The PDK used here is ASAP7 with modified .lib files: the timing, capacitance and power values were changed, while the .lef, .gds and wire RC files are unchanged. All results below are for the modified .lib, and differ from what the original PDK gives.

## src/rtl/pipeline_hazard_ctrl.sv

```systemverilog
// pipeline_hazard_ctrl: stall/flush/bubble/forwarding control plus halt-drain and memory-wait FSM
module pipeline_hazard_ctrl #(
    parameter int DRAIN_CYCLES = 4,
    parameter int MEM_TIMEOUT  = 64
) (
    input  logic        clk,
    input  logic        rst,
    input  logic [4:0]  rs1_dec,
    input  logic [4:0]  rs2_dec,
    input  logic        rs1_used_dec,
    input  logic        rs2_used_dec,
    input  logic [4:0]  rs1_exec,
    input  logic [4:0]  rs2_exec,
    input  logic [4:0]  rd_exec,
    input  logic [4:0]  rd_mem,
    input  logic [4:0]  rd_wb,
    input  logic        wen_exec,
    input  logic        wen_mem,
    input  logic        wen_wb,
    input  logic        load_exec,
    input  logic        redirect_mem,
    input  logic        halt_if,
    input  logic        dmem_req,
    input  logic        dmem_ready,
    output logic        stall_if,
    output logic        stall_dec,
    output logic        bubble_exec,
    output logic        flush_dec,
    output logic        flush_exec,
    output logic        flush_mem,
    output logic        freeze,
    output logic [1:0]  fwd_a_sel,
    output logic [1:0]  fwd_b_sel,
    output logic        halt_out,
    output logic        err_timeout,
    output logic [1:0]  state,
    output logic [15:0] stall_count
);
    localparam int WW = $clog2(MEM_TIMEOUT + 1);
    localparam int DW = $clog2(DRAIN_CYCLES + 1);
    typedef enum logic [1:0] {RUN = 2'd0, MEMWAIT = 2'd1, DRAIN = 2'd2, HALTED = 2'd3} state_t;
    state_t        state_q, state_d;
    logic [WW-1:0] wait_q, wait_d;
    logic [DW-1:0] drain_q, drain_d;
    logic          from_drain_q, from_drain_d;
    logic          halt_q, halt_d;
    logic          err_q, err_d;
    logic [15:0]   stall_cnt_q, stall_cnt_d;
    logic [1:0]    fwd_a, fwd_b;
    logic          lu, mw, draining;
    assign fwd_a = (wen_mem && rd_mem != 5'd0 && rd_mem == rs1_exec) ? 2'b01 :
                   (wen_wb && rd_wb != 5'd0 && rd_wb == rs1_exec) ? 2'b10 : 2'b00;
    assign fwd_b = (wen_mem && rd_mem != 5'd0 && rd_mem == rs2_exec) ? 2'b01 :
                   (wen_wb && rd_wb != 5'd0 && rd_wb == rs2_exec) ? 2'b10 : 2'b00;
    assign lu = load_exec && wen_exec && rd_exec != 5'd0 &&
                ((rs1_used_dec && rs1_dec == rd_exec) || (rs2_used_dec && rs2_dec == rd_exec));
    assign mw = dmem_req && !dmem_ready;
    // A memory wait entered from DRAIN still counts as draining on its release cycle
    assign draining = state_q == DRAIN || (state_q == MEMWAIT && from_drain_q);
    assign state       = state_q;
    assign halt_out    = halt_q;
    assign err_timeout = err_q;
    assign stall_count = stall_cnt_q;
    // Pipeline controls, prioritised halted > memory wait > redirect > drain/load-use
    always_comb begin
        stall_if    = 1'b0;
        stall_dec   = 1'b0;
        bubble_exec = 1'b0;
        flush_dec   = 1'b0;
        flush_exec  = 1'b0;
        flush_mem   = 1'b0;
        freeze      = 1'b0;
        fwd_a_sel   = 2'b00;
        fwd_b_sel   = 2'b00;
        if (!rst) begin
            if (state_q == HALTED) begin
                freeze    = 1'b1;
                stall_if  = 1'b1;
                stall_dec = 1'b1;
            end else begin
                fwd_a_sel = fwd_a;
                fwd_b_sel = fwd_b;
                if (mw) begin
                    freeze = 1'b1;
                end else if (redirect_mem) begin
                    flush_dec  = 1'b1;
                    flush_exec = 1'b1;
                    flush_mem  = 1'b1;
                end else begin
                    stall_if    = draining || lu;
                    flush_dec   = draining;
                    stall_dec   = lu;
                    bubble_exec = lu;
                end
            end
        end
    end
    // Next-state logic for the FSM, its counters and the sticky flags
    always_comb begin
        state_d      = state_q;
        wait_d       = wait_q;
        drain_d      = drain_q;
        from_drain_d = from_drain_q;
        halt_d       = halt_q;
        err_d        = err_q;
        stall_cnt_d  = ((stall_dec || freeze || bubble_exec) && state_q != HALTED && stall_cnt_q != 16'hFFFF)
                       ? stall_cnt_q + 16'd1 : stall_cnt_q;
        case (state_q)
            RUN: begin
                if (mw) begin
                    state_d      = MEMWAIT;
                    wait_d       = WW'(1);
                    from_drain_d = 1'b0;
                end else if (halt_if && !redirect_mem) begin
                    state_d = DRAIN;
                    drain_d = '0;
                end
            end
            MEMWAIT: begin
                if (mw) begin
                    if (wait_q == WW'(MEM_TIMEOUT - 1)) begin
                        state_d = HALTED;
                        err_d   = 1'b1;
                        halt_d  = 1'b1;
                    end else begin
                        wait_d = wait_q + WW'(1);
                    end
                end else if (!from_drain_q) begin
                    state_d = RUN;
                end
            end
            DRAIN: begin
                if (mw) begin
                    state_d      = MEMWAIT;
                    wait_d       = WW'(1);
                    from_drain_d = 1'b1;
                end
            end
            default: ;
        endcase
        if (draining && !mw) begin
            if (redirect_mem) begin
                state_d      = RUN;
                drain_d      = '0;
                from_drain_d = 1'b0;
            end else if (drain_q == DW'(DRAIN_CYCLES - 1)) begin
                state_d = HALTED;
                halt_d  = 1'b1;
            end else begin
                state_d = DRAIN;
                drain_d = drain_q + DW'(1);
            end
        end
    end
    // State registers with asynchronous reset
    always_ff @(posedge clk or posedge rst) begin
        if (rst) begin
            state_q      <= RUN;
            wait_q       <= '0;
            drain_q      <= '0;
            from_drain_q <= 1'b0;
            halt_q       <= 1'b0;
            err_q        <= 1'b0;
            stall_cnt_q  <= 16'd0;
        end else begin
            state_q      <= state_d;
            wait_q       <= wait_d;
            drain_q      <= drain_d;
            from_drain_q <= from_drain_d;
            halt_q       <= halt_d;
            err_q        <= err_d;
            stall_cnt_q  <= stall_cnt_d;
        end
    end
endmodule

```

## config.mk

```make
export PLATFORM = asap7
export DESIGN_NAME = pipeline_hazard_ctrl
export DESIGN_NICKNAME = d
export VERILOG_FILES = /design/src/rtl/pipeline_hazard_ctrl.sv
export SDC_FILE = /design/constraint.sdc
export NUM_CORES = 1
export LEC_CHECK = 0
export BC_NLDM_LIB_FILES = /design/modified/asap7sc7p5t_AO_RVT_FF_nldm_211120.lib /design/modified/asap7sc7p5t_INVBUF_RVT_FF_nldm_220122.lib /design/modified/asap7sc7p5t_OA_RVT_FF_nldm_211120.lib /design/modified/asap7sc7p5t_SIMPLE_RVT_FF_nldm_211120.lib /design/modified/asap7sc7p5t_SEQ_RVT_FF_nldm_220123.lib
export BUFFER_PORTS_ARGS = -buffer_cell BUFx2_ASAP7_75t_R
export CAP_MARGIN = 20
export CORE_MARGIN = 1
export CORE_UTILIZATION = 30
export CORNER = BC
export CTS_BUF_LIST = BUFx8_ASAP7_75t_R
export CTS_CLUSTER_DIAMETER = 30
export CTS_CLUSTER_SIZE = 12
export DETAILED_ROUTE_END_ITERATION = 6
export GPL_TIMING_DRIVEN = 0
export SYNTH_ARGS = -nofsm -noshare
export SYNTH_HDL_FRONTEND = slang
export SYNTH_SLANG_ARGS = --single-unit
```

## constraint.sdc

```tcl
# times in ps, capacitances in fF
create_clock -name clk -period 420 [get_ports clk]
set_clock_uncertainty 10 [all_clocks]
set_input_delay 63 -clock clk [delete_from_list [all_inputs] [get_ports clk]]
set_output_delay 63 -clock clk [all_outputs]
set_load 3 [all_outputs]
```

## asap7_excerpts/config.mk

```make
# Some lines of asap7/config.mk
# The design's config.mk overrides what is set with ?=.
export DONT_USE_CELLS          = *x1p*_ASAP7* *xp*_ASAP7*
export DONT_USE_CELLS          += SDF* ICG*
export IO_PLACER_H             ?= M4
export IO_PLACER_V             ?= M5
export MIN_ROUTING_LAYER       ?= M2
export MIN_CLK_ROUTING_LAYER   ?= M4
export MAX_ROUTING_LAYER       ?= M7
```

## asap7_excerpts/tech.lef

```lef
# Some lines of asap7/lef/asap7_tech_1x_201209.lef
LAYER M1
  TYPE ROUTING ;
  DIRECTION VERTICAL ;
  PITCH 0.036 ;
  WIDTH 0.018 ;
END M1
LAYER M2
  TYPE ROUTING ;
  DIRECTION HORIZONTAL ;
  WIDTH 0.018 ;
  PITCH 0.045 0.036 ;
END M2
LAYER M3
  TYPE ROUTING ;
  DIRECTION VERTICAL ;
  PITCH 0.036 ;
  WIDTH 0.018 ;
END M3
LAYER M4
  TYPE ROUTING ;
  DIRECTION HORIZONTAL ;
  PITCH 0.048 ;
  WIDTH 0.024 ;
END M4
LAYER M5
  TYPE ROUTING ;
  DIRECTION VERTICAL ;
  PITCH 0.048 ;
  WIDTH 0.024 ;
END M5
LAYER M6
  TYPE ROUTING ;
  DIRECTION HORIZONTAL ;
  PITCH 0.064 ;
  WIDTH 0.032 ;
END M6
LAYER M7
  TYPE ROUTING ;
  DIRECTION VERTICAL ;
  PITCH 0.064 ;
  WIDTH 0.032 ;
  TYPE ROUTING ;
  DIRECTION VERTICAL ;
END M7
# Some lines of asap7/lef/asap7sc7p5t_28_R_1x_220121a.lef
SITE asap7sc7p5t
  CLASS CORE ;
  SIZE 0.054 BY 0.270 ;
END asap7sc7p5t
```

## asap7_excerpts/setRC.tcl

```tcl
# Some lines of asap7/setRC.tcl
# kohm/um and fF/um, for estimates until the routed wires are extracted.
set_layer_rc -layer M2 -resistance 4.62311E-02 -capacitance 1.84542E-01
set_layer_rc -layer M3 -resistance 3.63251E-02 -capacitance 1.53955E-01
set_layer_rc -layer M4 -resistance 2.03083E-02 -capacitance 1.89434E-01
set_layer_rc -layer M5 -resistance 1.93005E-02 -capacitance 1.71593E-01
set_layer_rc -layer M6 -resistance 1.18619E-02 -capacitance 1.76146E-01
set_layer_rc -layer M7 -resistance 1.25311E-02 -capacitance 1.47030E-01
set_wire_rc -signal -resistance 3.23151E-02 -capacitance 1.73323E-01
set_wire_rc -clock -resistance 5.13971E-02 -capacitance 1.44549E-01
```

## asap7_excerpts/modified/cells.lib

```liberty
/* Modified .lib (not the original ASAP7 values) */
/* Excerpt of the modified library that the flow read. Cells: for some kinds of gate, the type with
   the most total area after synthesis of run 1. It also covers part of the worst setup path after
   synthesis of run 1. Some of that path's arcs have their delay table, with only the index points
   near the path's slews and loads. Of an arc's conditions, only those that set its delay on the
   path are kept. The other tables are samples, cut to their first index points. All files have the
   units and conditions of the first. Other cells, attributes and tables are omitted. */
/* /design/modified/asap7sc7p5t_AO_RVT_FF_nldm_211120.lib (modified) */
library (asap7sc7p5t_AO_RVT_FF_nldm_211120) {
  delay_model : table_lookup;
  capacitive_load_unit (1,ff);
  leakage_power_unit : "1pW";
  time_unit : "1ps";
  voltage_unit : "1V";
  input_threshold_pct_fall : 50;
  input_threshold_pct_rise : 50;
  nom_voltage : 0.77;
  output_threshold_pct_fall : 50;
  output_threshold_pct_rise : 50;
  slew_lower_threshold_pct_fall : 10;
  slew_lower_threshold_pct_rise : 10;
  slew_upper_threshold_pct_fall : 90;
  slew_upper_threshold_pct_rise : 90;
  lu_table_template (delay_template_7x7_x1) {
    variable_1 : input_net_transition;
    variable_2 : total_output_net_capacitance;
  }
  power_lut_template (power_template_7x7_x1) {
    variable_1 : input_transition_time;
    variable_2 : total_output_net_capacitance;
  }
  cell (AO21x1_ASAP7_75t_R) {
    area : 0.08748;
    leakage_power () {
      value : 96.7778;
    }
    pin (Y) {
      direction : output;
      function : "(A1 * A2) + (B)";
      timing () {
        related_pin : "A1";
        timing_sense : positive_unate;
        timing_type : combinational;
        cell_rise (delay_template_7x7_x1) {
          index_1 ("5, 10, 20");
          index_2 ("0.72, 1.44");
          values ( \
            "13.413, 15.8874", \
            "14.3681, 16.8465", \
            "15.9493, 18.4731" \
          );
        }
      }
      internal_power () {
        related_pin : "B";
        when : "(!A1 * !A2)";
        rise_power (power_template_7x7_x1) {
          index_1 ("5, 10, 20");
          index_2 ("0.72, 1.44");
          values ( \
            "0.100896, 0.105643", \
            "0.0960514, 0.0999572", \
            "0.0932148, 0.0967553" \
          );
        }
      }
    }
    pin (A1) {
      direction : input;
      capacitance : 0.601408;
      rise_capacitance : 0.601408;
      fall_capacitance : 0.593249;
    }
    pin (A2) {
      direction : input;
      capacitance : 0.615148;
      rise_capacitance : 0.615148;
      fall_capacitance : 0.614981;
    }
    pin (B) {
      direction : input;
      capacitance : 0.615429;
      rise_capacitance : 0.608013;
      fall_capacitance : 0.615429;
    }
  }
}
/* /design/modified/asap7sc7p5t_INVBUF_RVT_FF_nldm_220122.lib (modified) */
library (asap7sc7p5t_INVBUF_RVT_FF_nldm_211120) {
  lu_table_template (delay_template_7x7_x1) {
    variable_1 : input_net_transition;
    variable_2 : total_output_net_capacitance;
  }
  cell (BUFx2_ASAP7_75t_R) {
    area : 0.0729;
    leakage_power () {
      value : 107.853;
    }
    pin (Y) {
      direction : output;
      function : "A";
      timing () {
        related_pin : "A";
        timing_sense : positive_unate;
        timing_type : combinational;
        cell_fall (delay_template_7x7_x1) {
          index_1 ("10, 20, 40");
          index_2 ("2.88, 5.76, 11.52");
          values ( \
            "26.7299, 32.5985, 43.3554", \
            "31.5881, 37.4609, 48.1523", \
            "39.1581, 45.2312, 56.063" \
          );
        }
      }
    }
    pin (A) {
      direction : input;
      capacitance : 0.525108;
      rise_capacitance : 0.525108;
      fall_capacitance : 0.524802;
    }
  }
  cell (INVx1_ASAP7_75t_R) {
    area : 0.04374;
    leakage_power () {
      value : 66.537;
    }
    pin (Y) {
      direction : output;
      function : "!A";
      timing () {
        related_pin : "A";
        timing_sense : negative_unate;
        timing_type : combinational;
        cell_rise (delay_template_7x7_x1) {
          index_1 ("5, 10");
          index_2 ("0.72, 1.44, 2.88");
          values ( \
            "5.81731, 8.02926, 12.3606", \
            "7.47277, 9.91282, 14.2247" \
          );
        }
      }
    }
    pin (A) {
      direction : input;
      capacitance : 0.60167;
      rise_capacitance : 0.601637;
      fall_capacitance : 0.60167;
    }
  }
}
/* /design/modified/asap7sc7p5t_OA_RVT_FF_nldm_211120.lib (modified) */
library (asap7sc7p5t_OA_RVT_FF_nldm_211120) {
  lu_table_template (delay_template_7x7_x1) {
    variable_1 : input_net_transition;
    variable_2 : total_output_net_capacitance;
  }
  cell (OA211x2_ASAP7_75t_R) {
    area : 0.11664;
    pin (Y) {
      direction : output;
      function : "(A1 * B * C) + (A2 * B * C)";
      timing () {
        related_pin : "B";
        timing_sense : positive_unate;
        timing_type : combinational;
        when : "(A1 * A2 * C)";
        cell_fall (delay_template_7x7_x1) {
          index_1 ("5, 10");
          index_2 ("1.44, 2.88, 5.76");
          values ( \
            "44.2377, 49.2182, 57.1296", \
            "46.9773, 51.9521, 59.8817" \
          );
        }
      }
    }
    pin (A1) {
      direction : input;
      capacitance : 0.432933;
      rise_capacitance : 0.429311;
      fall_capacitance : 0.432933;
    }
    pin (A2) {
      direction : input;
      capacitance : 0.456335;
      rise_capacitance : 0.456054;
      fall_capacitance : 0.456335;
    }
    pin (B) {
      direction : input;
      capacitance : 0.349614;
      rise_capacitance : 0.349614;
      fall_capacitance : 0.344233;
    }
    pin (C) {
      direction : input;
      capacitance : 0.357809;
      rise_capacitance : 0.357809;
      fall_capacitance : 0.351314;
    }
  }
  cell (OA21x2_ASAP7_75t_R) {
    area : 0.10206;
    leakage_power () {
      value : 136.152;
    }
    pin (Y) {
      direction : output;
      function : "(A1 * B) + (A2 * B)";
    }
    pin (A1) {
      direction : input;
      capacitance : 0.494686;
      rise_capacitance : 0.488096;
      fall_capacitance : 0.494686;
    }
    pin (A2) {
      direction : input;
      capacitance : 0.518792;
      rise_capacitance : 0.518792;
      fall_capacitance : 0.518737;
    }
    pin (B) {
      direction : input;
      capacitance : 0.509057;
      rise_capacitance : 0.509057;
      fall_capacitance : 0.503402;
    }
  }
}
/* /design/modified/asap7sc7p5t_SIMPLE_RVT_FF_nldm_211120.lib (modified) */
library (asap7sc7p5t_SIMPLE_RVT_FF_nldm_250407) {
  lu_table_template (delay_template_7x7) {
    variable_1 : input_net_transition;
    variable_2 : total_output_net_capacitance;
  }
  power_lut_template (power_template_7x7) {
    variable_1 : input_transition_time;
    variable_2 : total_output_net_capacitance;
  }
  cell (AND3x1_ASAP7_75t_R) {
    area : 0.08748;
    cell_leakage_power : 99.9476;
    leakage_power () {
      value : 99.9476;
    }
    pin (Y) {
      direction : output;
      function : "(A * B * C)";
      timing () {
        related_pin : "B";
        timing_sense : positive_unate;
        timing_type : combinational;
        cell_fall (delay_template_7x7) {
          index_1 ("40, 80, 160");
          index_2 ("0.72, 1.44");
          values ( \
            "22.2139, 24.6312", \
            "28.0794, 30.6596", \
            "35.996, 38.8821" \
          );
        }
      }
    }
    pin (A) {
      direction : input;
      capacitance : 0.483458;
      rise_capacitance : 0.482792;
      fall_capacitance : 0.483458;
    }
    pin (B) {
      direction : input;
      capacitance : 0.453211;
      rise_capacitance : 0.453211;
      fall_capacitance : 0.444944;
    }
    pin (C) {
      direction : input;
      capacitance : 0.477609;
      rise_capacitance : 0.477609;
      fall_capacitance : 0.468774;
    }
  }
  cell (NAND2x1_ASAP7_75t_R) {
    area : 0.08748;
    cell_leakage_power : 125.599;
    leakage_power () {
      value : 125.599;
    }
    pin (Y) {
      direction : output;
      function : "(!A) + (!B)";
      timing () {
        related_pin : "A";
        timing_sense : negative_unate;
        timing_type : combinational;
        cell_rise (delay_template_7x7) {
          index_1 ("5, 10");
          index_2 ("0.72, 1.44, 2.88");
          values ( \
            "13.416, 16.88, 23.6133", \
            "16.2516, 19.7362, 26.5154" \
          );
        }
      }
    }
    pin (A) {
      direction : input;
      capacitance : 0.841604;
      rise_capacitance : 0.841604;
      fall_capacitance : 0.815342;
    }
    pin (B) {
      direction : input;
      capacitance : 0.842829;
      rise_capacitance : 0.841573;
      fall_capacitance : 0.842829;
    }
  }
  cell (NOR2x1_ASAP7_75t_R) {
    area : 0.08748;
    cell_leakage_power : 69.7268;
    leakage_power () {
      value : 69.7268;
    }
    pin (Y) {
      direction : output;
      function : "(!A * !B)";
      timing () {
        related_pin : "B";
        timing_sense : negative_unate;
        timing_type : combinational;
        cell_rise (delay_template_7x7) {
          index_1 ("20, 40");
          index_2 ("1.44, 2.88");
          values ( \
            "18.0918, 24.88", \
            "22.9608, 31.8244" \
          );
        }
        cell_fall (delay_template_7x7) {
          index_1 ("10, 20, 40");
          index_2 ("1.44, 2.88, 5.76");
          values ( \
            "13.7899, 19.1204, 29.4574", \
            "17.3683, 23.7277, 34.2172", \
            "22.0657, 30.4112, 43.4022" \
          );
        }
      }
    }
    pin (A) {
      direction : input;
      capacitance : 0.871552;
      rise_capacitance : 0.8422;
      fall_capacitance : 0.871552;
    }
    pin (B) {
      direction : input;
      capacitance : 0.883352;
      rise_capacitance : 0.883352;
      fall_capacitance : 0.881784;
    }
  }
  cell (OR5x1_ASAP7_75t_R) {
    area : 0.11664;
    cell_leakage_power : 70.1821;
    leakage_power () {
      value : 70.1821;
    }
    pin (Y) {
      direction : output;
      function : "(A) + (B) + (C) + (D) + (E)";
      timing () {
        related_pin : "A";
        timing_sense : positive_unate;
        timing_type : combinational;
        cell_rise (delay_template_7x7) {
          index_1 ("5, 10, 20");
          index_2 ("0.72, 1.44");
          values ( \
            "15.636, 18.4296", \
            "17.6173, 20.4106", \
            "20.8948, 23.718" \
          );
        }
      }
    }
    pin (A) {
      direction : input;
      capacitance : 0.425505;
      rise_capacitance : 0.425505;
      fall_capacitance : 0.424077;
    }
    pin (B) {
      direction : input;
      capacitance : 0.391858;
      rise_capacitance : 0.383313;
      fall_capacitance : 0.391858;
    }
    pin (C) {
      direction : input;
      capacitance : 0.390355;
      rise_capacitance : 0.381395;
      fall_capacitance : 0.390355;
    }
    pin (D) {
      direction : input;
      capacitance : 0.39066;
      rise_capacitance : 0.381004;
      fall_capacitance : 0.39066;
    }
    pin (E) {
      direction : input;
      capacitance : 0.421237;
      rise_capacitance : 0.410966;
      fall_capacitance : 0.421237;
    }
  }
  cell (TIEHIx1_ASAP7_75t_R) {
    area : 0.04374;
    cell_leakage_power : 1.21943;
    leakage_power () {
      value : 1.21943;
    }
    pin (H) {
      direction : output;
      function : "1";
    }
  }
  cell (XNOR2x2_ASAP7_75t_R) {
    area : 0.16038;
    cell_leakage_power : 228.46;
    leakage_power () {
      value : 228.46;
    }
    pin (Y) {
      direction : output;
      function : "(A * B) + (!A * !B)";
      timing () {
        related_pin : "A";
        timing_sense : non_unate;
        timing_type : combinational;
        cell_rise (delay_template_7x7) {
          index_1 ("5, 10");
          index_2 ("1.44, 2.88, 5.76");
          values ( \
            "23.2235, 25.763, 30.3223", \
            "24.5176, 27.0631, 31.6178" \
          );
        }
      }
      internal_power () {
        related_pin : "B";
        rise_power (power_template_7x7) {
          index_1 ("5, 10, 20");
          index_2 ("1.44, 2.88, 5.76");
          values ( \
            "1.23001, 1.24942, 1.26589", \
            "1.21826, 1.23651, 1.25399", \
            "1.21114, 1.22975, 1.2474" \
          );
        }
      }
    }
    pin (A) {
      direction : input;
      capacitance : 0.833325;
      rise_capacitance : 0.828389;
      fall_capacitance : 0.833325;
    }
    pin (B) {
      direction : input;
      capacitance : 0.781042;
      rise_capacitance : 0.781042;
      fall_capacitance : 0.707027;
    }
  }
}
/* /design/modified/asap7sc7p5t_SEQ_RVT_FF_nldm_220123.lib (modified) */
library (asap7sc7p5t_SEQ_RVT_FF_nldm_220123) {
  lu_table_template (delay_template_7x7) {
    variable_1 : input_net_transition;
    variable_2 : total_output_net_capacitance;
  }
  power_lut_template (passive_power_template_7x1) {
    variable_1 : input_transition_time;
  }
  cell (DFFASRHQNx1_ASAP7_75t_R) {
    area : 0.37908;
    leakage_power () {
      value : 388.969;
    }
    pin (QN) {
      direction : output;
      function : "IQN";
      timing () {
        related_pin : "CLK";
        timing_sense : non_unate;
        timing_type : rising_edge;
        cell_fall (delay_template_7x7) {
          index_1 ("5, 10");
          index_2 ("0.72, 1.44, 2.88");
          values ( \
            "44.1921, 48.9332, 56.5755", \
            "46.0461, 50.7933, 58.4363" \
          );
        }
      }
    }
    pin (CLK) {
      direction : input;
      capacitance : 0.412585;
      rise_capacitance : 0.412585;
      fall_capacitance : 0.412426;
      internal_power () {
        when : "(!D * !RESETN * !SETN * !QN)";
        rise_power (passive_power_template_7x1) {
          index_1 ("5, 10, 20");
          values ( \
            "0.34119, 0.336253, 0.331471" \
          );
        }
      }
    }
    pin (D) {
      direction : input;
      capacitance : 0.511212;
      rise_capacitance : 0.511212;
      fall_capacitance : 0.508819;
    }
    pin (RESETN) {
      direction : input;
      capacitance : 0.658385;
      rise_capacitance : 0.658385;
      fall_capacitance : 0.656248;
    }
    pin (SETN) {
      direction : input;
      capacitance : 0.954857;
      rise_capacitance : 0.95293;
      fall_capacitance : 0.954857;
    }
    ff (IQN,IQNN) {
      clear : "!SETN";
      clocked_on : "CLK";
      next_state : "!D";
      preset : "!RESETN";
    }
  }
}
```

(results with the modified .lib)
# ---- Use of the excerpt's cells after synthesis of run 1
# cell n area_um2
set synth_cell_usage {}
lappend synth_cell_usage {DFFASRHQNx1 31 11.751}
lappend synth_cell_usage {XNOR2x2 34 5.453}
lappend synth_cell_usage {AO21x1 20 1.750}
lappend synth_cell_usage {INVx1 40 1.750}
lappend synth_cell_usage {AND3x1 16 1.400}
lappend synth_cell_usage {NOR2x1 9 0.787}
lappend synth_cell_usage {NAND2x1 8 0.700}
lappend synth_cell_usage {OR5x1 6 0.700}
lappend synth_cell_usage {BUFx2 7 0.510}
lappend synth_cell_usage {OA21x2 5 0.510}
lappend synth_cell_usage {OA211x2 3 0.350}
lappend synth_cell_usage {TIEHIx1 1 0.044}
lappend synth_cell_usage {{other types (20)} 68 7.902}
lappend synth_cell_usage {{all cells} 248 33.607}

# ---- Cell delays on the worst setup path before layout of run 1
# OpenSTA, ideal clock, no wires.
dict set report synth_launch {
  path_kind {register to output}
  launch_clk_at_ps 0.0
}
# cell pins edges in_slew_ps load_cap_fF arc_delay_ps
set synth_arcs {}
lappend synth_arcs {DFFASRHQNx1 {CLK to QN} {rise to fall} 0.0 0.52 41.1}
lappend synth_arcs {BUFx2 {A to Y} {fall to fall} 15.8 6.58 37.0}
lappend synth_arcs {NOR2x1 {B to Y} {fall to rise} 30.0 2.46 26.1}
lappend synth_arcs {NOR2x1 {B to Y} {rise to fall} 34.6 4.74 36.6}
lappend synth_arcs {AND3x1 {B to Y} {fall to fall} 46.1 0.69 23.0}
lappend synth_arcs {OA211x2 {B to Y} {fall to fall} 8.3 0.52 42.9}
lappend synth_arcs {BUFx2 {A to Y} {fall to fall} 15.5 3.00 29.6}
dict set report synth_path_end {
  arrival_ps 236.2
  required_time_ps 347.0
  slack_ps 110.8
}

(results with the modified .lib)
==> flow_summary.toml, run 1 <==
[outcome]
status = "finished clean"

[worst_setup_path]
path_delay_family = "buffers and inverters"
path_buf_inv = 3
crit_end = "fwd_b_sel[1]"
reg2reg_slack_ps = 98
start_kind = "flop"
path_max_fanout = 10
crit_start = "state[0]$_DFFE_PP0P_"
cp_cell_sequence = "BUFx2 -> NOR2x2 -> NOR2x2 -> AND3x1 -> OA211x2 -> BUFx2 -> BUFx2"
slowest_stage = "DFFASRHQNx1"
cp.arrival_ps = 321
cp-end-kind = "output port"
crit_type = "flop to output port"
crit_path_frequent_cell = "BUFx2"
reg2regPathDepth = 7
r2r_start = "stall_count[2]$_DFFE_PP0P_"
r2r-end = "stall_count[0]$_DFFE_PP0P_"
cp.depth = 7
cp_data_required_time_ps = 347
cp_slowest_stage_delay_ps = 47

[sta]
setup-tns-final_ps = 0
rsz0062_at_grt = "false"
maxSlewViolCount = 0
tightest_slew_ps = 203
worst_slack_ps = 25.9
slew_headroom = 0.366
finalCritPeriodShare = 0.938
hold_viol = 0
min_period_ps = 394
fmax_mhz = 2540
setup_viol = 0

[pwr]
ir_drop_uv = 4280
cellLeakagePower_nw = 38.2
fin_total_pwr_w = 0.000511
power.density_nw_per_um2 = 11600

[finish]
drive_above_1_share = 0.449
final_nets = 409
n_antenna_cell = 0
fillCellCount = 557
area_growth_pct = 31.1

[synthesis]
synth.distinct_cells = 32
yosys.area.top_type_share = 0.350
synth_seq_cells = 31
ys_seq_area_frac = 0.350
syn_inst = 248
synth_common_cells = "INVx1, XNOR2x2, DFFASRHQNx1, AO21x1, AND3x1"
postSynthAreaPerCell_sq_um = 0.136
netlist_area_sq_um = 33.6
synthArstFlopShare = 1.00
yosys-top-cells-area = "DFFASRHQNx1, XNOR2x2, AO21x1"
synth_top_cell_by_area = "DFFASRHQNx1"
yosysMostFrequentCell = "INVx1"
synthFlopType = "DFFASRHQNx1"
yosys_warnings = 1

[clock_network]
tritoncts = "done"
path_clk_slew_ps = 16
clk_path_buf_depth = 2
cts_hold_buf = 0
ctsHtreeMaxLevel = 2
cts.sinks = 31
clock_latency_ps = 56
cts_buffers = 5
cts_root_buf = "BUFx8"

[routing]
ant_nets = 0
num_vias = 2541
drt-pass1-iter-count = 3
drc = 0
drtIter0Drc = 36
vias_per_cell = 5.79
wirelength_um = 716
wl_per_cell_um = 1.63

[floorplan]
core_sq_um = 108
die_area_sq_um = 158
die_x_um = 12.6
die_h_um = 12.6
io-pin-count = 78
num_rows = 38
start_util = 0.311

[min_path]
hp-class = "flop to flop"

[placed_design]
portBuffers = 77
dp_hpwl_um = 583
pre_cts_slack_ps = 60.7
place_congestion = 0.563

[global_route]
grt_max_degree = 35
grt_pass1_wl_mm = 1.17
grt_util_all_layers = 0.0555
grt_pass1_vias = 2579
overflow = 0

[flow_run]
max-cap-violations = 0
-- where the power goes --
group / switching (W) / internal [W] / total [W]
clock network: 0.0000381 / 0.0000367 / 0.0000748
logic: 0.000128 / 0.000107 / 0.000235
registers: 0.0000386 / 0.000162 / 0.000201
total: 0.000205 / 0.000306 / 0.000511
-- placed cells by master (no fill, tap or decap) --
master	Yosys	layout
BUFx2	7	84
INVx1	40	40
XNOR2x2	34	34
DFFASRHQNx1	31	31
TIEHIx1	1	31
AO21x1	20	20
AND3x1	16	16
XNOR2x1	9	9
AND2x2	8	8
NAND2x1	8	8
AND5x1	8	8
OR3x1	7	7
NOR2x1	9	7
OR5x1	6	6
AND4x2	6	6
BUFx8	0	6
AND4x1	5	5
OA21x2	5	5
OR2x2	5	5
AOI21x1	4	4
NOR2x2	1	3
OAI21x1	3	3
OA211x2	3	3
AO221x1	2	2
INVx2	1	2
OR3x4	2	2
OR4x1	1	1
AO32x1	1	1
BUFx4f	1	1
OR2x4	1	1
BUFx6f	1	1
NOR3x1	1	1
AND3x2	1	1
INVx3	0	1
-- registers in the layout, summed over array words and instances (netlist names) --
name          flops
from_drain_q      1
stall_count      16
wait_q            7
err_timeout       1
drain_q           3
halt_out          1
state             2
-- routing by layer --
layer  vias to the layer above  GRT usage  routed length (um)
M6                           0          0                   0
M3                         119      0.102                 327
M4                          43     0.0279                  64
M1                        1016          -                   -
M5                           0     0.0239                  40
M2                        1363      0.121                 284
M7                           -          0                   0
-- worst reg2reg max path: cells and delay by family (launching register included) --
family	cells	stage delay, ps
buf+inv	1	31
compound gates	1	42
flops	1	61
simple gates	5	163
-- per-stage QoR --
step / instance area (sq um) / util / hold WS [ps] / cells
floorplan: 34.9 / - / 35.1 / 278
global placement: 42.7 / 0.396 / 36.7 / 431
detailed placement: 42.7 / 0.396 / 36.8 / 431
CTS: 44.0 / 0.407 / 37.4 / 439
global route: 44.0 / 0.408 / 38.6 / 439
finish: 44.0 / 0.408 / 37.1 / 439
-- cell families after synthesis --
logic type,after synthesis,share of synthesized area
DFF,31,0.350
and+or+nand+nor,85,0.249
other,1,0.00130
buffers and inverters,50,0.0768
AOI/OAI and AO/OA,38,0.114
xor gates and xnor gates,43,0.209
-- final cells by class --
type	count	area (sq um)	area share
Buffer	9	0.773	0.0175
Clock buffer	6	1.05	0.0238
Clock inverter	2	0.131	0.00298
Inverter	41	1.81	0.0410
Multi-Input combinational cell	166	19.3	0.439
Sequential cell	31	11.8	0.267
Tap cell	76	2.22	0.0503
Tie cell	31	1.36	0.0308
Timing Repair Buffer	77	5.61	0.127
-- timing repair --
action	4_1_cts	5_1_grt
gates cloned	0	0
resized for setup	1	1
endpoints found under the setup margin	2	2
setup buffers	0	0
-- worst min-delay path by stage --
stage                                      startpoint                          end  slack (ps)  cells past startpoint
after global routing      stall_count[11]$_DFFE_PP0P_  stall_count[11]$_DFFE_PP0P_          39                      1
final                     stall_count[11]$_DFFE_PP0P_  stall_count[11]$_DFFE_PP0P_          37                      1
after detailed placement  stall_count[11]$_DFFE_PP0P_  stall_count[11]$_DFFE_PP0P_          37                      1
after global placement    stall_count[11]$_DFFE_PP0P_  stall_count[11]$_DFFE_PP0P_          37                      1
after floorplan           stall_count[11]$_DFFE_PP0P_  stall_count[11]$_DFFE_PP0P_          35                      1
after CTS                 stall_count[11]$_DFFE_PP0P_  stall_count[11]$_DFFE_PP0P_          37                      1
(Power assumes the default switching activity.)
==> run 2, diff against run 1 <==
--- a/config.mk
+++ b/config.mk
@@ -8,14 +8,17 @@
 export BC_NLDM_LIB_FILES = /design/modified/asap7sc7p5t_AO_RVT_FF_nldm_211120.lib /design/modified/asap7sc7p5t_INVBUF_RVT_FF_nldm_220122.lib /design/modified/asap7sc7p5t_OA_RVT_FF_nldm_211120.lib /design/modified/asap7sc7p5t_SIMPLE_RVT_FF_nldm_211120.lib /design/modified/asap7sc7p5t_SEQ_RVT_FF_nldm_220123.lib
 export BUFFER_PORTS_ARGS = -buffer_cell BUFx2_ASAP7_75t_R
 export CAP_MARGIN = 20
+export CELL_PAD_IN_SITES_DETAIL_PLACEMENT = 1
+export CELL_PAD_IN_SITES_GLOBAL_PLACEMENT = 1
 export CORE_MARGIN = 1
-export CORE_UTILIZATION = 30
+export CORE_UTILIZATION = 42
 export CORNER = BC
 export CTS_BUF_LIST = BUFx8_ASAP7_75t_R
 export CTS_CLUSTER_DIAMETER = 30
 export CTS_CLUSTER_SIZE = 12
 export DETAILED_ROUTE_END_ITERATION = 6
 export GPL_TIMING_DRIVEN = 0
+export PLACE_DENSITY_LB_ADDON = 0.1
 export SYNTH_ARGS = -nofsm -noshare
 export SYNTH_HDL_FRONTEND = slang
 export SYNTH_SLANG_ARGS = --single-unit
(results with the modified .lib)
==> run 2 against run 1 <==
Critical endpoint unchanged. Largest cell class unchanged. Core utilization is 16 points higher. Die area shrank 24%. Non-clock buffer count did not move. Maximum frequency is 2.3% lower. Sequential power barely moved. Via count rose by 2.2%.
==> flow_summary.toml, run 2 (same netlist as run 1, synthesis figures left out) <==
[pwr]
fin_total_pwr_w = 0.000507
cellLeakagePower_nw = 38.1
power.density_nw_per_um2 = 11600
ir_drop_uv = 3180

[placed_design]
place_congestion = 0.531
dp_hpwl_um = 610
placed_area_sq_um = 42.4
portBuffers = 77

[sta]
maxSlewViolCount = 0
rsz0062_at_grt = "false"
finalCritPeriodShare = 0.961
setup-tns-final_ps = 0
min_period_ps = 404
slew_headroom = 0.381
fmax_mhz = 2480
hold_viol = 0
tightest_slew_ps = 198
whs_ps = 38.1
setup_viol = 0

[worst_setup_path]
path_buf_inv = 3
path_delay_family = "simple AND/OR/NAND/NOR gates"
cp.arrival_ps = 331
start_kind = "flop"
cp_slowest_stage_delay_ps = 47
crit_type = "flop to output port"
cp_cell_sequence = "BUFx2 -> NOR2x1 -> NOR2x2 -> AND3x1 -> OA211x2 -> BUFx2 -> BUFx2"
slowest_stage = "DFFASRHQNx1"
cp-end-kind = "output port"
path_max_fanout = 10
cp_data_required_time_ps = 347
crit_path_frequent_cell = "BUFx2"

[routing]
wl_per_cell_um = 1.72
num_vias = 2596
vias_per_cell = 6.09
drt-pass1-iter-count = 4
ant_nets = 0
drc = 0
wirelength_um = 733
drtIter0Drc = 27

[clock_network]
cts_buffers = 5
post-cts-setup-buffer-count = 0
cts_root_buf = "BUFx8"
clk_path_buf_depth = 2
clock_latency_ps = 55
cts.sinks = 31
post_cts_resize_count = 0
tritoncts = "done"
path_clk_slew_ps = 15
ctsHtreeMaxLevel = 2
cts_hold_buf = 0

[finish]
n_antenna_cell = 0
area_growth_pct = 29.6
final_nets = 409
design_area_sq_um = 43.6
final_cell_mix = "BUFx2, INVx1, XNOR2x2"
largest_register_ffs = 16
drive_above_1_share = 0.445
fillCellCount = 592
seqCellArea_sq_um = 11.8
multi_input_area_sq_um = 19.3
final_common_cell = "BUFx2"

[global_route]
grt_max_degree = 35
overflow = 0
grt_pass1_vias = 2713
grt_util_all_layers = 0.0776
grt_pass1_wl_mm = 1.21

[floorplan]
die_area_sq_um = 120
core_sq_um = 77.0
start_util = 0.437
num_rows = 32
io-pin-count = 78
die_x_um = 10.9
die_h_um = 10.9

[min_path]
hp-class = "flop to flop"

[flow_run]
max-cap-violations = 0

[outcome]
status = "finished clean"
==> run 2: cell count changes in the layout (fill, tap and decap cells not counted) <==
cell | previous run | this run
NOR2x2 | 3 | 2
INVx3 | 1 | 0
NOR2x1 | 7 | 8
==> run 2: routing by layer <==
metal	part of all wire	vias up	wire length [um]	track usage
M6	0	0	0	0
M4	0.11	36	77	0.0439
M1	-	1018	-	-
M2	0.37	1412	268	0.153
M5	0.046	0	34	0.0317
M3	0.48	130	353	0.152
M7	0	-	0	0
==> run 2: worst register-to-register path, stage by stage, from the launching register on <==
cell         delay [ps]
DFFASRHQNx1          63
OR5x1                51
OR4x1                44
OR3x1                35
OA21x2               45
BUFx6f               33
AND3x2               24
NOR2x2               11
==> run 2: metrics by stage <==
stage | setup slack [ps] | cells | util
4_1_cts | 0.416 | 426 | 0.565
3_3_place_gp | 64.7 | 419 | 0.551
5_1_grt | 1.61 | 426 | 0.566
2_1_floorplan | 111 | 278 | -
3_5_place_dp | 63.0 | 419 | 0.551
6_report | 16.4 | 426 | 0.566
==> run 2: power breakdown <==
group	switching (W)	internal (W)	leakage (nW)	total (W)
logic	0.000128	0.000107	29.6	0.000235
clock network	0.0000347	0.0000358	1.20	0.0000705
registers	0.0000391	0.000162	7.33	0.000201
total	0.000202	0.000305	38.1	0.000507
==> run 2: layout make-up <==
class | instances | area share
Multi-Input combinational cell | 166 | 0.443
Sequential cell | 31 | 0.270
Timing Repair Buffer | 77 | 0.129
Tap cell | 64 | 0.0428
Inverter | 41 | 0.0415
Tie cell | 31 | 0.0311
Clock buffer | 6 | 0.0241
Buffer | 9 | 0.0177
Clock inverter | 1 | 0.00134
==> run 2: final timing paths <==
kind                                        startpoint  cells past startpoint                           to  slack (ps)
max reg2reg                 stall_count[2]$_DFFE_PP0P_                      7   stall_count[0]$_DFFE_PP0P_          88
min                        stall_count[11]$_DFFE_PP0P_                      1  stall_count[11]$_DFFE_PP0P_          38
max                               state[0]$_DFFE_PP0P_                      7                 fwd_b_sel[1]          16
min in group asynchronous                          rst                      2       from_drain_q$_DFF_PP0_          51
min reg2reg                stall_count[11]$_DFFE_PP0P_                      1  stall_count[11]$_DFFE_PP0P_          38
max in group asynchronous                          rst                      2   stall_count[7]$_DFFE_PP0P_         315
==> run 3, diff against run 2 <==
--- a/config.mk
+++ b/config.mk
@@ -11,7 +11,7 @@
 export CELL_PAD_IN_SITES_DETAIL_PLACEMENT = 1
 export CELL_PAD_IN_SITES_GLOBAL_PLACEMENT = 1
 export CORE_MARGIN = 1
-export CORE_UTILIZATION = 42
+export CORE_UTILIZATION = 38
 export CORNER = BC
 export CTS_BUF_LIST = BUFx8_ASAP7_75t_R
 export CTS_CLUSTER_DIAMETER = 30
@@ -19,6 +19,7 @@
 export DETAILED_ROUTE_END_ITERATION = 6
 export GPL_TIMING_DRIVEN = 0
 export PLACE_DENSITY_LB_ADDON = 0.1
+export SLEW_MARGIN = 20
 export SYNTH_ARGS = -nofsm -noshare
 export SYNTH_HDL_FRONTEND = slang
 export SYNTH_SLANG_ARGS = --single-unit
==> constraint.sdc (replaced) <==
# times in ps, capacitances in fF
create_clock -name clk -period 370 [get_ports clk]
set_clock_uncertainty 10 [all_clocks]
set_input_delay 55.5 -clock clk [delete_from_list [all_inputs] [get_ports clk]]
set_output_delay 55.5 -clock clk [all_outputs]
set_load 3 [all_outputs]
(results with the modified .lib)
==> run 3 against run 2 <==
Final cell count increased by 0.94%. Cell area increased by 0.47%. Global-route usage decreased by 0.65 points. Critical path depth decreased by 1. First-iteration DRC count increased to 3.3 times the previous value. Critical path type unchanged.
==> flow_summary.toml, run 3 (same netlist as run 1, synthesis figures left out) <==
[outcome]
status = "finished clean"

[clock_network]
clk_path_buf_depth = 2
ctsHtreeMaxLevel = 2
cts.sinks = 31
cts_root_buf = "BUFx8"
cts_buffers = 5
path_clk_slew_ps = 15
tritoncts = "done"
cts_hold_buf = 0
clock_latency_ps = 55

[finish]
final_cell_mix = "BUFx2, INVx1, XNOR2x2"
final_nets = 409
n_antenna_cell = 0
area_growth_pct = 30.2
design_area_sq_um = 43.8
final_common_cell = "BUFx2"
fillCellCount = 632
drive_above_1_share = 0.448
largest_register_ffs = 16

[worst_setup_path]
path_max_fanout = 7
cp-end-kind = "output port"
cp_slowest_stage_delay_ps = 71
path_delay_family = "flip-flops"
slowest_stage = "DFFASRHQNx1"
start_kind = "flop"
cp.arrival_ps = 291
cp_data_required_time_ps = 305
path_buf_inv = 2
crit_type = "flop to output port"
cp_cell_sequence = "NOR2x2 -> NOR2x2 -> AND3x1 -> OA211x2 -> BUFx2 -> BUFx2"
reg2reg_slack_ps = 46

[pwr]
p_sw_w = 0.000230
p_comb_frac = 0.457
p_clk_frac = 0.140
power.density_nw_per_um2 = 13100
p_seq_frac = 0.403
cellLeakagePower_nw = 38.2
ir_drop_uv = 3910
intPower_w = 0.000346
netSwitchingFraction = 0.399

[floorplan]
io-pin-count = 78
die_h_um = 11.4
die_x_um = 11.4
num_rows = 34
core_sq_um = 85.8
die_area_sq_um = 130
start_util = 0.392

[routing]
routedLengthm2_um = 289
wirelength_um = 743
dr_wl_m3_um = 355
drt-pass1-iter-count = 3
ant_nets = 0
route.m4.wl_um = 73
vias_per_cell = 5.98
drc = 0
num_vias = 2573
wl_per_cell_um = 1.73
drtIter0Drc = 88

[sta]
whs_ps = 33.1
finalCritPeriodShare = 0.965
setup_viol = 0
tightest_slew_ps = 203
hold_viol = 0
fmax_mhz = 2800
min_period_ps = 357
setup-tns-final_ps = 0
rsz0062_at_grt = "false"
slew_headroom = 0.365
maxSlewViolCount = 0

[flow_run]
max-cap-violations = 0

[global_route]
grt_util_all_layers = 0.0711
grt_max_degree = 35
grt_pass1_wl_mm = 1.23
grt_pass1_vias = 2608
overflow = 0

[placed_design]
place_congestion = 0.555
placed_area_sq_um = 42.5
dp_hpwl_um = 610
portBuffers = 77

[min_path]
hp-class = "input pin to flop"
run 3: cell types whose count changed in the layout (fill, tap and decap cells not counted):
cell    previous run  this run
BUFx2             84        82
BUFx3              0         2
NOR2x1             8         7
NOR2x2             2         3
run 3: stage by stage:
step	setup WS [ps]	power [W]	instances	util
5_1_grt	2.76	0.000602	430	0.510
3_3_place_gp	15.5	0.000496	423	0.496
3_5_place_dp	13.0	0.000500	423	0.496
2_1_floorplan	65.3	0.000436	278	-
4_1_cts	4.85	0.000583	431	0.511
6_report	13.1	0.000576	430	0.510
run 3: final timing paths:
check	start	to	depth (start not counted)
setup / recovery	state[1]$_DFFE_PP0P_	fwd_a_sel[1]	6
hold / removal	halt_if	state[1]$_DFFE_PP0P_	4
setup reg to reg	stall_count[2]$_DFFE_PP0P_	stall_count[0]$_DFFE_PP0P_	7
hold reg to reg	stall_count[11]$_DFFE_PP0P_	stall_count[11]$_DFFE_PP0P_	1
max in group asynchronous	rst	stall_count[6]$_DFFE_PP0P_	2
min in group asynchronous	rst	from_drain_q$_DFF_PP0_	2
run 3: area by class of cell:
type / count / area (sq um) / area share
timing repair buffer: 79 / 5.79 / 0.132
tap: 68 / 1.98 / 0.0453
buffer: 7 / 0.627 / 0.0143
clock buffer: 6 / 1.05 / 0.0240
clock inverter: 1 / 0.0583 / 0.00133
sequential: 31 / 11.8 / 0.268
tie: 31 / 1.36 / 0.0310
inverter: 41 / 1.81 / 0.0413
multi-input combinational: 166 / 19.3 / 0.442
run 3: power groups by stage:
stage / clock, W / combinational [W] / sequential (W)
floorplan: 0 / 0.000212 / 0.000224
global placement: 0 / 0.000266 / 0.000230
detailed placement: 0 / 0.000269 / 0.000231
CTS: 0.0000817 / 0.000272 / 0.000229
global route: 0.0000865 / 0.000278 / 0.000238
finish: 0.0000806 / 0.000263 / 0.000232
run 3: layer usage:
layer,global-route usage,part of all wire,vias to the layer above
M7,0,0,-
M6,0,0,0
M5,0.0218,0.034,0
M4,0.0388,0.098,31
M3,0.136,0.48,111
M2,0.152,0.39,1417
M1,-,-,1014
run 3: timing repair:
action,in CTS,in global routing
setup endpoints to repair,3,2
gates resized for setup,2,0
setup buffers,2,0
pin swaps,1,0
run 3: worst register-to-register path: stages (launching register included):
cell and delay [ps]:
DFFASRHQNx1 61, OR5x1 52, OR4x1 44, OR3x1 34, OA21x2 42, BUFx6f 31, AND3x2 23, NOR2x2 12
